[config.mk]
export PLATFORM = ihp-sg13g2
export DESIGN_NAME = up_core
export DESIGN_NICKNAME = d
export VERILOG_FILES = /design/src/rtl/up_pkg.sv /design/src/rtl/up_stack.sv /design/src/rtl/up_core.sv
export SDC_FILE = /design/constraint.sdc
export NUM_CORES = 1
export LEC_CHECK = 0
export BUFFER_PORTS_ARGS = -buffer_cell sg13g2_buf_2
export CAP_MARGIN = 20
export CORE_MARGIN = 22
export CORE_UTILIZATION = 40
export CTS_CLUSTER_SIZE = 4
export DETAILED_ROUTE_END_ITERATION = 6
export SLEW_MARGIN = 15
export SYNTH_ARGS = -nofsm -noshare
export SYNTH_HDL_FRONTEND = slang
export SYNTH_SLANG_ARGS = --single-unit
export TNS_END_PERCENT = 1
[constraint.sdc]
create_clock -name clk_in -period 9.22 [get_ports clk_in]
set_clock_uncertainty 0.2 [all_clocks]
set_input_delay 1.844 -clock clk_in [delete_from_list [all_inputs] [get_ports clk_in]]
set_output_delay 1.844 -clock clk_in [all_outputs]
set_load 0.03 [all_outputs]
[src/rtl/up_pkg.sv]
// Shared opcode constants and controller state encoding for the up_core
// accumulator sequencer.
package up_pkg;

  typedef enum logic [1:0] {
    ST_FETCH = 2'd0,
    ST_EXEC  = 2'd1,
    ST_HALT  = 2'd2,
    ST_ERROR = 2'd3
  } state_t;

  localparam logic [7:0] OP_NOP  = 8'h00;
  localparam logic [7:0] OP_LDI  = 8'h01;
  localparam logic [7:0] OP_LD   = 8'h02;
  localparam logic [7:0] OP_ST   = 8'h03;
  localparam logic [7:0] OP_ADD  = 8'h04;
  localparam logic [7:0] OP_SUB  = 8'h05;
  localparam logic [7:0] OP_ADDR = 8'h06;
  localparam logic [7:0] OP_AND  = 8'h07;
  localparam logic [7:0] OP_OR   = 8'h08;
  localparam logic [7:0] OP_XOR  = 8'h09;
  localparam logic [7:0] OP_JMP  = 8'h10;
  localparam logic [7:0] OP_JZ   = 8'h11;
  localparam logic [7:0] OP_JNZ  = 8'h12;
  localparam logic [7:0] OP_CALL = 8'h13;
  localparam logic [7:0] OP_RET  = 8'h14;
  localparam logic [7:0] OP_HALT = 8'hFF;

endpackage

[src/rtl/up_stack.sv]
// LIFO return-address stack; push and pop are ignored when full or empty
// respectively, so the caller can treat those as fault conditions.
module up_stack #(
  parameter int WIDTH = 8,
  parameter int DEPTH = 4
) (
  input  logic             clk,
  input  logic             rst,
  input  logic             push,
  input  logic             pop,
  input  logic [WIDTH-1:0] data_in,
  output logic             full,
  output logic             empty,
  output logic [WIDTH-1:0] data_out
);

  localparam int AW = (DEPTH > 1) ? $clog2(DEPTH) : 1;

  logic [AW:0]      sp_q;
  logic [AW:0]      top_idx;
  logic [WIDTH-1:0] mem [DEPTH];

  assign full     = (sp_q == (AW+1)'(DEPTH));
  assign empty    = (sp_q == '0);
  assign top_idx  = sp_q - (AW+1)'(1);
  assign data_out = mem[top_idx[AW-1:0]];

  always_ff @(posedge clk or posedge rst) begin
    if (rst) begin
      sp_q <= '0;
    end else if (push && !full) begin
      sp_q <= sp_q + (AW+1)'(1);
    end else if (pop && !empty) begin
      sp_q <= sp_q - (AW+1)'(1);
    end
  end

  // Entries are not reset: only the pointer defines validity.
  always_ff @(posedge clk) begin
    if (push && !full) mem[sp_q[AW-1:0]] <= data_in;
  end

endmodule

[src/rtl/up_core.sv]
// Two-cycle accumulator micro-sequencer with register file, ALU and return stack.
//   state | meaning
//   FETCH | present pc on imem_addr
//   EXEC  | decode imem_data, update acc/flags/pc
//   HALT  | stopped by HALT, everything frozen until reset
//   ERROR | stack fault or illegal opcode, frozen until reset
module up_core
  import up_pkg::*;
#(
  parameter int DATA_W      = 16,
  parameter int PC_W        = 8,
  parameter int REG_NUM     = 16,
  parameter int STACK_DEPTH = 4
) (
  input  logic                clk_in,
  input  logic                rst_in,
  output logic [PC_W-1:0]     imem_addr,
  input  logic [8+DATA_W-1:0] imem_data,
  output logic [DATA_W-1:0]   out,
  output logic                zero,
  output logic                carry,
  output logic                halted,
  output logic                error
);

  localparam int RA_W = (REG_NUM > 1) ? $clog2(REG_NUM) : 1;

  state_t            state_q, state_d;
  logic [PC_W-1:0]   pc_q, pc_d, pc_inc;
  logic [DATA_W-1:0] acc_q, acc_d;
  logic              carry_q, carry_d, halted_q, halted_d, error_q, error_d;
  logic [7:0]        opcode;
  logic [DATA_W-1:0] imm, reg_rd;
  logic [DATA_W:0]   sum_imm, diff_imm, sum_reg;
  logic              reg_we, push, pop, stk_full, stk_empty;
  logic [PC_W-1:0]   stk_top;
  logic [DATA_W-1:0] regs [REG_NUM];

  assign opcode    = imem_data[8+DATA_W-1:DATA_W];
  assign imm       = imem_data[DATA_W-1:0];
  assign reg_rd    = regs[imm[RA_W-1:0]];
  assign sum_imm   = {1'b0, acc_q} + {1'b0, imm};
  assign diff_imm  = {1'b0, acc_q} - {1'b0, imm};
  assign sum_reg   = {1'b0, acc_q} + {1'b0, reg_rd};
  assign pc_inc    = pc_q + PC_W'(1);

  assign imem_addr = pc_q;
  assign out       = acc_q;
  assign zero      = (acc_q == '0);
  assign carry     = carry_q;
  assign halted    = halted_q;
  assign error     = error_q;

  up_stack #(.WIDTH(PC_W), .DEPTH(STACK_DEPTH)) u_stack (
    .clk      (clk_in),
    .rst      (rst_in),
    .push     (push),
    .pop      (pop),
    .data_in  (pc_inc),
    .full     (stk_full),
    .empty    (stk_empty),
    .data_out (stk_top)
  );

  always_comb begin
    state_d  = state_q;
    pc_d     = pc_q;
    acc_d    = acc_q;
    carry_d  = carry_q;
    halted_d = halted_q;
    error_d  = error_q;
    reg_we   = 1'b0;
    push     = 1'b0;
    pop      = 1'b0;
    case (state_q)
      ST_FETCH: state_d = ST_EXEC;
      ST_EXEC: begin
        state_d = ST_FETCH;
        pc_d    = pc_inc;
        case (opcode)
          OP_NOP:  ;
          OP_LDI:  acc_d = imm;
          OP_LD:   acc_d = reg_rd;
          OP_ST:   reg_we = 1'b1;
          OP_ADD:  {carry_d, acc_d} = sum_imm;
          OP_SUB:  {carry_d, acc_d} = diff_imm;
          OP_ADDR: {carry_d, acc_d} = sum_reg;
          OP_AND:  acc_d = acc_q & imm;
          OP_OR:   acc_d = acc_q | imm;
          OP_XOR:  acc_d = acc_q ^ imm;
          OP_JMP:  pc_d = imm[PC_W-1:0];
          OP_JZ:   if (zero) pc_d = imm[PC_W-1:0];
          OP_JNZ:  if (!zero) pc_d = imm[PC_W-1:0];
          OP_CALL: begin
            if (stk_full) begin
              pc_d    = pc_q;
              error_d = 1'b1;
              state_d = ST_ERROR;
            end else begin
              push = 1'b1;
              pc_d = imm[PC_W-1:0];
            end
          end
          OP_RET: begin
            if (stk_empty) begin
              pc_d    = pc_q;
              error_d = 1'b1;
              state_d = ST_ERROR;
            end else begin
              pop  = 1'b1;
              pc_d = stk_top;
            end
          end
          OP_HALT: begin
            pc_d     = pc_q;
            halted_d = 1'b1;
            state_d  = ST_HALT;
          end
          default: begin
            pc_d    = pc_q;
            error_d = 1'b1;
            state_d = ST_ERROR;
          end
        endcase
      end
      default: ;
    endcase
  end

  always_ff @(posedge clk_in or posedge rst_in) begin
    if (rst_in) begin
      state_q  <= ST_FETCH;
      pc_q     <= '0;
      acc_q    <= '0;
      carry_q  <= 1'b0;
      halted_q <= 1'b0;
      error_q  <= 1'b0;
    end else begin
      state_q  <= state_d;
      pc_q     <= pc_d;
      acc_q    <= acc_d;
      carry_q  <= carry_d;
      halted_q <= halted_d;
      error_q  <= error_d;
    end
  end

  // Register file survives reset; writes only happen from EXEC.
  always_ff @(posedge clk_in) begin
    if (reg_we) regs[imm[RA_W-1:0]] <= acc_q;
  end

endmodule

==> impl_results.md, run 1 <==
* Tapcells at 0
* CP cell instances: buf_2, buf_1, buf_1, buf_1, buf_1, buf_1, mux4_1, mux4_1, a22oi_1, and2_1, o21ai_1, o21ai_1, o21ai_1, a221oi_1, nor3_2, xor2_1, a21o_1, a22oi_1
* Total gr overflow at 0
* Critical path class: input port to register
* Post-DP HPWL at about 54000 µm
* Initial core utilization at 0.407
* DRT antenna net count at 0
* Pre-antenna DRT Iters at 5
* Number of synthesis warnings at 1
* Pins over their fanout limit at 1
* H-Tree Depth at 4
* Violated checks: max-fanout violations
* Mapped Cells at 1750
* Data required time of the critical path at slightly above 9 ns
* DR WL/cell at roughly 33 µm
* Gr usage total at 0.0835
* Layout Nets at approximately 2200
* CTS tree: built
* Worst-case vdd ir drop at approximately 2500 µV
* DRC at 0
* Register area share after synthesis at 0.473
* Core area at 81500 µm²
* Max transition margin at 0.702
* Number of global-route vias before repair at 14295
* Fmax at ~170 MHz
* Crit path largest cell delay at 0.42 ns
* Final GP Congestion at roughly 0.5
* Run status: complete, but fails checks
* Tightest Pin Transition at 0.748 ns
* Fillers at between 4000 and 5000
* Commonest non-fill, non-tap cell in the layout: dfrbpq_1
* Sink Count at 320
* Critical path endpoint category: register
* Routed vias/inst at between 6 and 7
* Via count at roughly 14000
* Max FO, Critical Path at 8
* Post-CTS Hold Fix Bufs at 0
* Leakage at between 2 and 3 µW
* Seq cells post-synth at 320
* Most frequent CP cell: buf_1
* Startpoint types: input port
* Max-cap viol count at 0
* Number of antenna diodes at 0
* Metal2 wire length at about 37000 µm
* Area delta synth->final at 19.0%
* Clock slew at reported path FFs at roughly 0.02 ns
* Clock Latency Late Sink at roughly 0.33 ns
* Ratio of final minimum period to clock period at 0.621
* Hold WS at between 0.08 and 0.09 ns
* Fin area at ~40000 µm²
* Yosys cell types at 38
* Ratio of cells with drive above 1 in the final layout at 0.0739
* Power Dens Cells at 104 nW/µm²
* Routed wire length at just over 70000 µm
* Height of the die at 332 µm
* Min Tclk post-route at between 5 and 6 ns
* Hold/Removal Path Class: register to register
* Most frequent cells in the layout: dfrbpq_1, tiehi, mux2_1, buf_1, o21ai_1
* Largest net degree at the start of global routing at 17
* Total power at roughly 4000 µW
* RSZ-0062 raised after global routing: no
* Initial antenna violation count at 0
* WP data arrival at about 5.7 ns
* Post-Synthesis Cell Area at 33200 µm²
* CTS max path bufs at 3
* Setup Fix Bufs, Post-CTS at 0
* Crit-path slowest cell: buf_1
* Top Ports at between 50 and 60
* Setup violations, final at 0
* Metal4 WL at between 2000 and 3000 µm
* Wire length on Metal3 at approximately 32000 µm
* Avg Inst Size Synth at 18.9 µm²
* Initial DRC Count at 772
* CTS Buf Count at 97
* Row count at between 70 and 80
* Die W at between 300 and 400 µm
* Post-CTS Resized at 0
* Final setup TNS at 0 ns
* Root Driver: buf_16
* Primary FF master, synth: dfrbpq_1
* Post-DP Area at ~35000 µm²
* Final Max Slew Viols at 0
* Die ar. at between 100000 and 150000 µm²
* I/O Buffers at 53
* Final Hold Viols at 0
* First-pass GRT wire length at ~110000 µm
## state kept, by name, indices dropped and copies added, names as in the netlist
register,count
regs,256
u_stack.mem,32
out,16
imem_addr,8
u_stack.sp_q,3
state_q,2
carry,1
error,1
halted,1
## metal layers
| layer | vias to the layer above | global-route usage | part of all wire |
|---|---|---|---|
| Metal1 | 7038 | - | - |
| Metal4 | 9 | 0.00345 | 0.040 |
| Metal2 | 6774 | 0.204 | 0.51 |
| Metal3 | 389 | 0.134 | 0.45 |
| Metal5 | - | 0 | 0.00074 |
## area by class of cell
cell class	count	area [µm²]	share of cell area
clock buffer	97	4400	0.112
multi-input combinational	1171	15200	0.387
tie	288	2090	0.0530
sequential	320	15700	0.397
inverter	45	259	0.00658
timing repair buffer	231	1770	0.0449
## cell usage after synthesis (all sizes together), types with 29 or more instances
| master | number | share of area |
|---|---|---|
| mux4 | 79 | 0.091 |
| nor2 | 121 | 0.026 |
| nand2 | 158 | 0.035 |
| a22oi | 44 | 0.014 |
| inv | 45 | 0.0078 |
| mux2 | 229 | 0.13 |
| a21oi | 78 | 0.022 |
| a221oi | 37 | 0.016 |
| nand2b | 29 | 0.0079 |
| dfrbpq | 320 | 0.47 |
| buf | 213 | 0.059 |
| o21ai | 175 | 0.048 |
## power by group
| group | total (µW) | switching, µW | internal [µW] |
|---|---|---|---|
| Sequential | 1880 | 1.92 | 1880 |
| Combinational | 130 | 72.3 | 57.1 |
| Clock | 2090 | 562 | 1520 |
| Total | 4090 | 637 | 3450 |
## worst max-delay path, delay by kind of cell
kind / cells / cell delay (ns)
AOI/OAI and AO/OA: 7 / 0.93
xor gates and xnor gates: 1 / 0.12
buffers and inverters: 6 / 1.98
muxes: 2 / 0.59
and+or+nand+nor: 2 / 0.22
## logic make-up (layout without fill, tap and decap cells)
kind of cell           count (synthesis)  after routing  share of synthesized area
other                                  1            288                   0.000219
XOR/XNOR                              45             45                     0.0197
buffers and inverters                258            373                     0.0670
AO/OA/AOI/OAI                        360            360                      0.110
multiplexers                         308            308                      0.216
flip-flops                           320            320                      0.473
AND/OR/NAND/NOR                      458            458                      0.114
## worst paths after layout
| check | from | end | slack, ns | cells past startpoint |
|---|---|---|---|---|
| max | imem_data[0] | out[15] | 3.50 | 18 |
| min | regs[7][13] | regs[7][13] | 0.08 | 2 |
| max reg2reg | out[0] | out[15] | 6.02 | 15 |
| min reg2reg | regs[7][13] | regs[7][13] | 0.08 | 2 |
| max in group asynchronous | rst_in | carry | 6.51 | 4 |
| min in group asynchronous | rst_in | error | 1.75 | 2 |
## stage by stage
step | setup slack, ns | std cells | util
final | 3.50 | 2152 | 0.484
after global routing | 3.26 | 2152 | 0.484
after CTS | 3.51 | 2152 | 0.484
after detailed placement | 3.17 | 2055 | 0.430
after global placement | 3.24 | 2055 | 0.430
after floorplan | 4.96 | 2037 | -
(Power assumes the default switching activity.)
==> run 2, diff against run 1 <==
ABC_AREA = 1   (was default)
clock period = 5.4 ns   (was 9.22 ns; I/O delays follow)
==> impl_results.md, run 2 <==
* Fillers at 4456 (-1.5%)
* Clock slew at reported path FFs at 0.02 ns (about the same)
* NetSw at 1330 µW (+110%)
* Area of the multi-input gates at 12900 µm² (-16%)
* Pint at 5980 µW (+73%)
* Ratio of cells with drive above 1 in the final layout at 0.0960 (+0.0222)
* Tightest Pin Transition at 0.675 ns (-0.0729 ns)
* Final setup TNS at 0 ns (unchanged)
* Flop pwr share at 0.451 (-0.008)
* DRC at 0 (unchanged)
* DP Worst Slack at 1.30 ns (-1.86 ns)
* Critical path depth in cells at 26 (+8)
* Critical path endpoint category: register
* Max FFs per register at 256 (unchanged)
* Crit path largest cell delay at 0.22 ns (-0.20 ns)
* Metal2 wire length at 35600 µm (-3.4%)
* Metal4 WL at 2680 µm (-5.9%)
* Worst-case vdd ir drop at 5110 µV (+100%)
* Most numerous cell in the Yosys netlist: nand2_1
* Avg Inst Size Synth at 15.3 µm² (-19%)
* CTS Buf Count at 97 (unchanged)
* Mapped Cells at 2038 (+16%)
* Pre-antenna DRT Iters at 5 (unchanged)
* Yosys top cell by area: dfrbpq_1
* Core area at 77000 µm² (-5.6%)
* Max-cap viol count at 0 (unchanged)
* Tapcells at 0 (unchanged)
* CP Buf/Inv Count at 8 (+2)
* Height of the die at 323 µm (-2.6%)
* Data required time of the critical path at 5.40 ns (-3.80 ns)
* Combinational Power Share at 0.061 (+0.029)
* Routed wire length at 70200 µm (-2.2%)
* Final WS setup at 1.55 ns (-1.95 ns)
* Synth top area share at 0.502 (+0.0293)
* Synth top area cells: dfrbpq_1, nand2_1, o21ai_1
* Post-Synthesis Cell Area at 31200 µm² (-5.8%)
* First-pass GRT wire length at 107000 µm (-0.30%)
* DR WL/cell at 28.3 µm (-15%)
* Ratio of final minimum period to clock period at 0.713
* Routed vias/inst at 6.20 (-6.2%)
* Primary FF master, synth: dfrbpq_1
* Leakage at 2.68 µW (-7.4%)
* Post-CTS Hold Fix Bufs at 0 (unchanged)
* Die W at 323 µm (-2.6%)
* Critical path class: input port to register
* Number of global-route vias before repair at 15433 (+8.0%)
* Initial core utilization at 0.406 (-0.00102)
* Non-Filler Instances at 2478 (+15%)
* Largest net degree at the start of global routing at 17 (unchanged)
* Startpoint types: input port
* Clock power share at 0.488 (-0.021)
* Final Hold Viols at 0 (unchanged)
* CTS tree: built
* Seq cells post-synth at 320 (unchanged)
* Via count at 15354 (+8.1%)
* Worst r2r path cells at 22 (+7)
* DRT antenna net count at 0 (unchanged)
* Pins over their fanout limit at 1 (unchanged)
* Synth cell count leaders: nand2_1, dfrbpq_1, o21ai_1, a22oi_1, buf_1
* Area delta synth->final at 20.4%
* Wire length on Metal3 at 31900 µm (-0.22%)
* Die ar. at 105000 µm² (-5.1%)
* Register area at 15700 µm² (unchanged)
* Run status: complete, but fails checks
* RSZ-0062 raised after global routing: no
* Post-CTS Resized at 0 (unchanged)
* Gr usage total at 0.0878 (+0.00433)
* CP top delay family: simple AND/OR/NAND/NOR gates
* Yosys cell types at 39 (+2.6%)
* Hold/Removal Path Class: register to register
* Final GP Congestion at 0.495 (-0.58%)
* Net Sw Frac at 0.182 (+0.0262)
* DP Cell Count at 2381 (+16%)
* Setup Fix Bufs, Post-CTS at 0 (unchanged)
* Row count at 73 (-2.7%)
* I/O Buffers at 53 (unchanged)
* Top Ports at 54 (unchanged)
* Root Driver: buf_16
* Total gr overflow at 0 (unchanged)
* Hold Path Depth at 1 (-1)
* Initial antenna violation count at 0 (unchanged)
* Setup violations, final at 0 (unchanged)
* Min Tclk post-route at 3.85 ns
* Max transition margin at 0.731 (+0.0291)
* Final Max Slew Viols at 0 (unchanged)
* CTS max path bufs at 3 (unchanged)
* Post-layout util at 0.488 (+0.00440)
* Max FO, Critical Path at 8 (unchanged)
* Register area share after synthesis at 0.502 (+0.0293)
* Layout Nets at 2506 (+15%)
* Initial DRC Count at 824 (+6.7%)
* H-Tree Depth at 4 (unchanged)
* Post-DP HPWL at 53400 µm (-0.49%)
* Clock Latency Late Sink at 0.32 ns (about the same)
* Most frequent cells in the layout: nand2_1, dfrbpq_1, o21ai_1, tiehi, buf_1
* Sink Count at 320 (unchanged)
* Crit-path slowest cell: buf_1
* Number of antenna diodes at 0 (unchanged)
* Fmax at about 260 MHz
* Number of synthesis warnings at 1 (unchanged)
* WP data arrival at 3.85 ns (-1.86 ns)
* Commonest non-fill, non-tap cell in the layout: nand2_1
* Power Dens Cells at 194 nW/µm² (+87%)
* Hold WS at 0.0783 ns (-0.00212 ns)
* Violated checks: max-fanout violations
-- run 2: per-stage QoR --
stage	power, µW	area (µm²)
after global routing	7470	37600
final	7310	37600
after floorplan	3650	33300
after CTS	7310	37600
after detailed placement	3750	33200
after global placement	3750	33200
-- run 2: routing by layer --
metal | global-route usage | part of all wire
Metal2 | 0.211 | 0.51
Metal3 | 0.146 | 0.46
Metal4 | 0.000949 | 0.038
Metal5 | 0 | 0
-- run 2: cell families after synthesis --
kind of cell	Yosys count	share of synthesized area
AOI/OAI and AO/OA	571	0.177
xor gates and xnor gates	23	0.0107
buffers and inverters	299	0.0854
DFF	320	0.502
muxes	20	0.0116
other	1	0.000232
and+or+nand+nor	804	0.212
-- run 2: area by class of cell --
class,instances,area share
Sequential cell,320,0.417
Multi-Input combinational cell,1418,0.343
Clock buffer,97,0.117
Tie cell,288,0.0556
Timing Repair Buffer,233,0.0476
Inverter,122,0.0201
-- run 2: worst paths after layout --
check	slack (ns)	to	start
worst max-delay path	1.55	out[14]	imem_data[1]
max in group asynchronous	3.49	out[9]	rst_in
min in group asynchronous	0.91	u_stack.sp_q[2]	rst_in
worst max register to register	2.63	out[15]	out[1]
worst min register to register	0.08	halted	halted
worst min-delay path	0.08	halted	halted
-- run 2: power by group through the flow --
stage | logic (µW) | registers (µW) | clock network (µW)
4_1_cts | 443 | 3290 | 3570
3_5_place_dp | 440 | 3310 | 0
2_1_floorplan | 317 | 3330 | 0
6_report | 448 | 3290 | 3560
5_1_grt | 492 | 3300 | 3680
3_3_place_gp | 433 | 3310 | 0
==> run 3, diff against run 2 <==
clock period = 3.9 ns   (was 5.4 ns; I/O delays follow)
==> impl_results.md, run 3 (synthesis gave the netlist of run 2 again) <==
* Crit path largest cell delay at 0.20 ns (-0.02 ns)
* Most frequent cells in the layout: nand2_1, dfrbpq_1, o21ai_1, tiehi, buf_1
* Max FFs per register at 256 (unchanged)
* Net Sw Frac at 0.181 (-0.000251)
* Commonest non-fill, non-tap cell in the layout: nand2_1
* CTS max path bufs at 3 (unchanged)
* Final Hold Viols at 0 (unchanged)
* DRC at 0 (unchanged)
* WP data arrival at 3.41 ns (-0.44 ns)
* Max-cap viol count at 0 (unchanged)
* Row count at 73 (unchanged)
* Pins over their fanout limit at 1 (unchanged)
* Root Driver: buf_16
* First-pass GRT wire length at 107000 µm (+0.40%)
* Fmax at 293 MHz
* Die W at 323 µm (unchanged)
* Die ar. at 105000 µm² (unchanged)
* Most frequent CP cell: nand3_1
* Violated checks: max-fanout violations
* Startpoint types: input port
* Crit-path slowest cell: buf_1
* CP top delay family: simple AND/OR/NAND/NOR gates
* Pre-antenna DRT Iters at 5 (unchanged)
* Setup Fix Bufs, Post-CTS at 0 (unchanged)
* Clock power share at 0.487 (about the same)
* Worst-case vdd ir drop at 4010 µV (-21%)
* Run status: complete, but fails checks
* Setup violations, final at 0 (unchanged)
* Initial antenna violation count at 0 (unchanged)
* Via count at 15510 (+1.0%)
* Leakage at 2.68 µW (-0.21%)
* Final GP Congestion at 0.489 (-1.2%)
* Power Dens Cells at 268 nW/µm² (+38%)
* RSZ-0062 raised after global routing: no
* Post-DP HPWL at 52500 µm (-1.6%)
* Tapcells at 0 (unchanged)
* Gr usage total at 0.0878 (about the same)
* Routed vias/inst at 6.22 (+0.45%)
* Top Ports at 54 (unchanged)
* Pint at 8280 µW (+39%)
* Final Max Slew Viols at 0 (unchanged)
* CP Buf/Inv Count at 7 (-1)
* Initial core utilization at 0.406 (unchanged)
* Max FO, Critical Path at 8 (unchanged)
* Layout Nets at 2520 (+0.56%)
* Clock slew at reported path FFs at 0.02 ns (about the same)
* DR WL/cell at 28.0 µm (-1.1%)
* Data required time of the critical path at 3.90 ns (-1.50 ns)
* CTS Buf Count at 97 (unchanged)
* Max transition margin at 0.760 (+0.0294)
* Hold/Removal Path Class: register to register
* Number of global-route vias before repair at 15571 (+0.89%)
* Final setup TNS at 0 ns (unchanged)
* Number of antenna diodes at 0 (unchanged)
* Height of the die at 323 µm (unchanged)
* Critical path endpoint category: register
* Flop pwr share at 0.451 (about the same)
* Core area at 77000 µm² (unchanged)
* Routed wire length at 69800 µm (-0.57%)
* Sink Count at 320 (unchanged)
* I/O Buffers at 53 (unchanged)
* DRT antenna net count at 0 (unchanged)
* Ratio of cells with drive above 1 in the final layout at 0.103 (+0.00668)
* NetSw at 1840 µW (+38%)
* Total gr overflow at 0 (unchanged)
* Post-CTS Resized at 0 (unchanged)
* Area delta synth->final at 20.9%
* Ratio of final minimum period to clock period at 0.875
* Combinational Power Share at 0.062 (about the same)
* Clock Latency Late Sink at 0.32 ns (about the same)
* CTS tree: built
* Critical path class: input port to register
* H-Tree Depth at 4 (unchanged)
* Min Tclk post-route at 3.41 ns
* Post-CTS Hold Fix Bufs at 0 (unchanged)
* Tightest Pin Transition at 0.601 ns (-0.0737 ns)
* Hold WS at 0.0774 ns (-0.000815 ns)
* Largest net degree at the start of global routing at 17 (unchanged)
* Initial DRC Count at 935 (+13%)
run 3: cell types whose count changed in the layout (fill, tap and decap cells not counted), sizes merged:
cell  delta
buf     +14
run 3: layout make-up:
cell class | count | area (µm²)
fillers | 4439 | 39200
flip-flops and latches | 320 | 15700
multi-input cells | 1418 | 12900
clock buffers | 97 | 4400
tie cells | 288 | 2090
repair buffers | 247 | 1950
inverters | 122 | 755
run 3: worst paths after layout:
| path | startpoint | end | slack [ns] | cells past startpoint |
|---|---|---|---|---|
| max | imem_data[1] | out[14] | 0.49 | 25 |
| min | state_q[1] | state_q[0] | 0.08 | 1 |
| max reg2reg | out[1] | out[15] | 1.09 | 22 |
| min reg2reg | state_q[1] | state_q[0] | 0.08 | 1 |
| max in group asynchronous | rst_in | out[11] | 2.30 | 4 |
| min in group asynchronous | rst_in | state_q[0] | 0.51 | 2 |
run 3: power groups by stage:
| stage | combinational [µW] | clock, µW | sequential, µW |
|---|---|---|---|
| finish | 627 | 4930 | 4560 |
| global placement | 609 | 0 | 4590 |
| floorplan | 439 | 0 | 4610 |
| CTS | 620 | 4950 | 4560 |
| detailed placement | 617 | 0 | 4590 |
| global route | 694 | 5090 | 4560 |
run 3: per-layer routing:
layer / wire length (µm) / vias to the layer above / track usage
Metal1: - / 7796 / -
Metal2: 34800 / 7270 / 0.207
Metal3: 32400 / 438 / 0.149
Metal4: 2430 / 6 / 0.000413
Metal5: 83 / - / 0.000264
run 3: stage by stage:
stage	std cells	total power [µW]	utilization	setup WS (ns)	instance area, µm²
CTS	2492	10100	0.490	0.551	37700
detailed placement	2395	5200	0.433	0.219	33300
global route	2492	10400	0.490	0.246	37700
floorplan	2325	5050	-	0.961	33300
finish	2492	10100	0.490	0.487	37700
global placement	2395	5200	0.433	0.301	33300
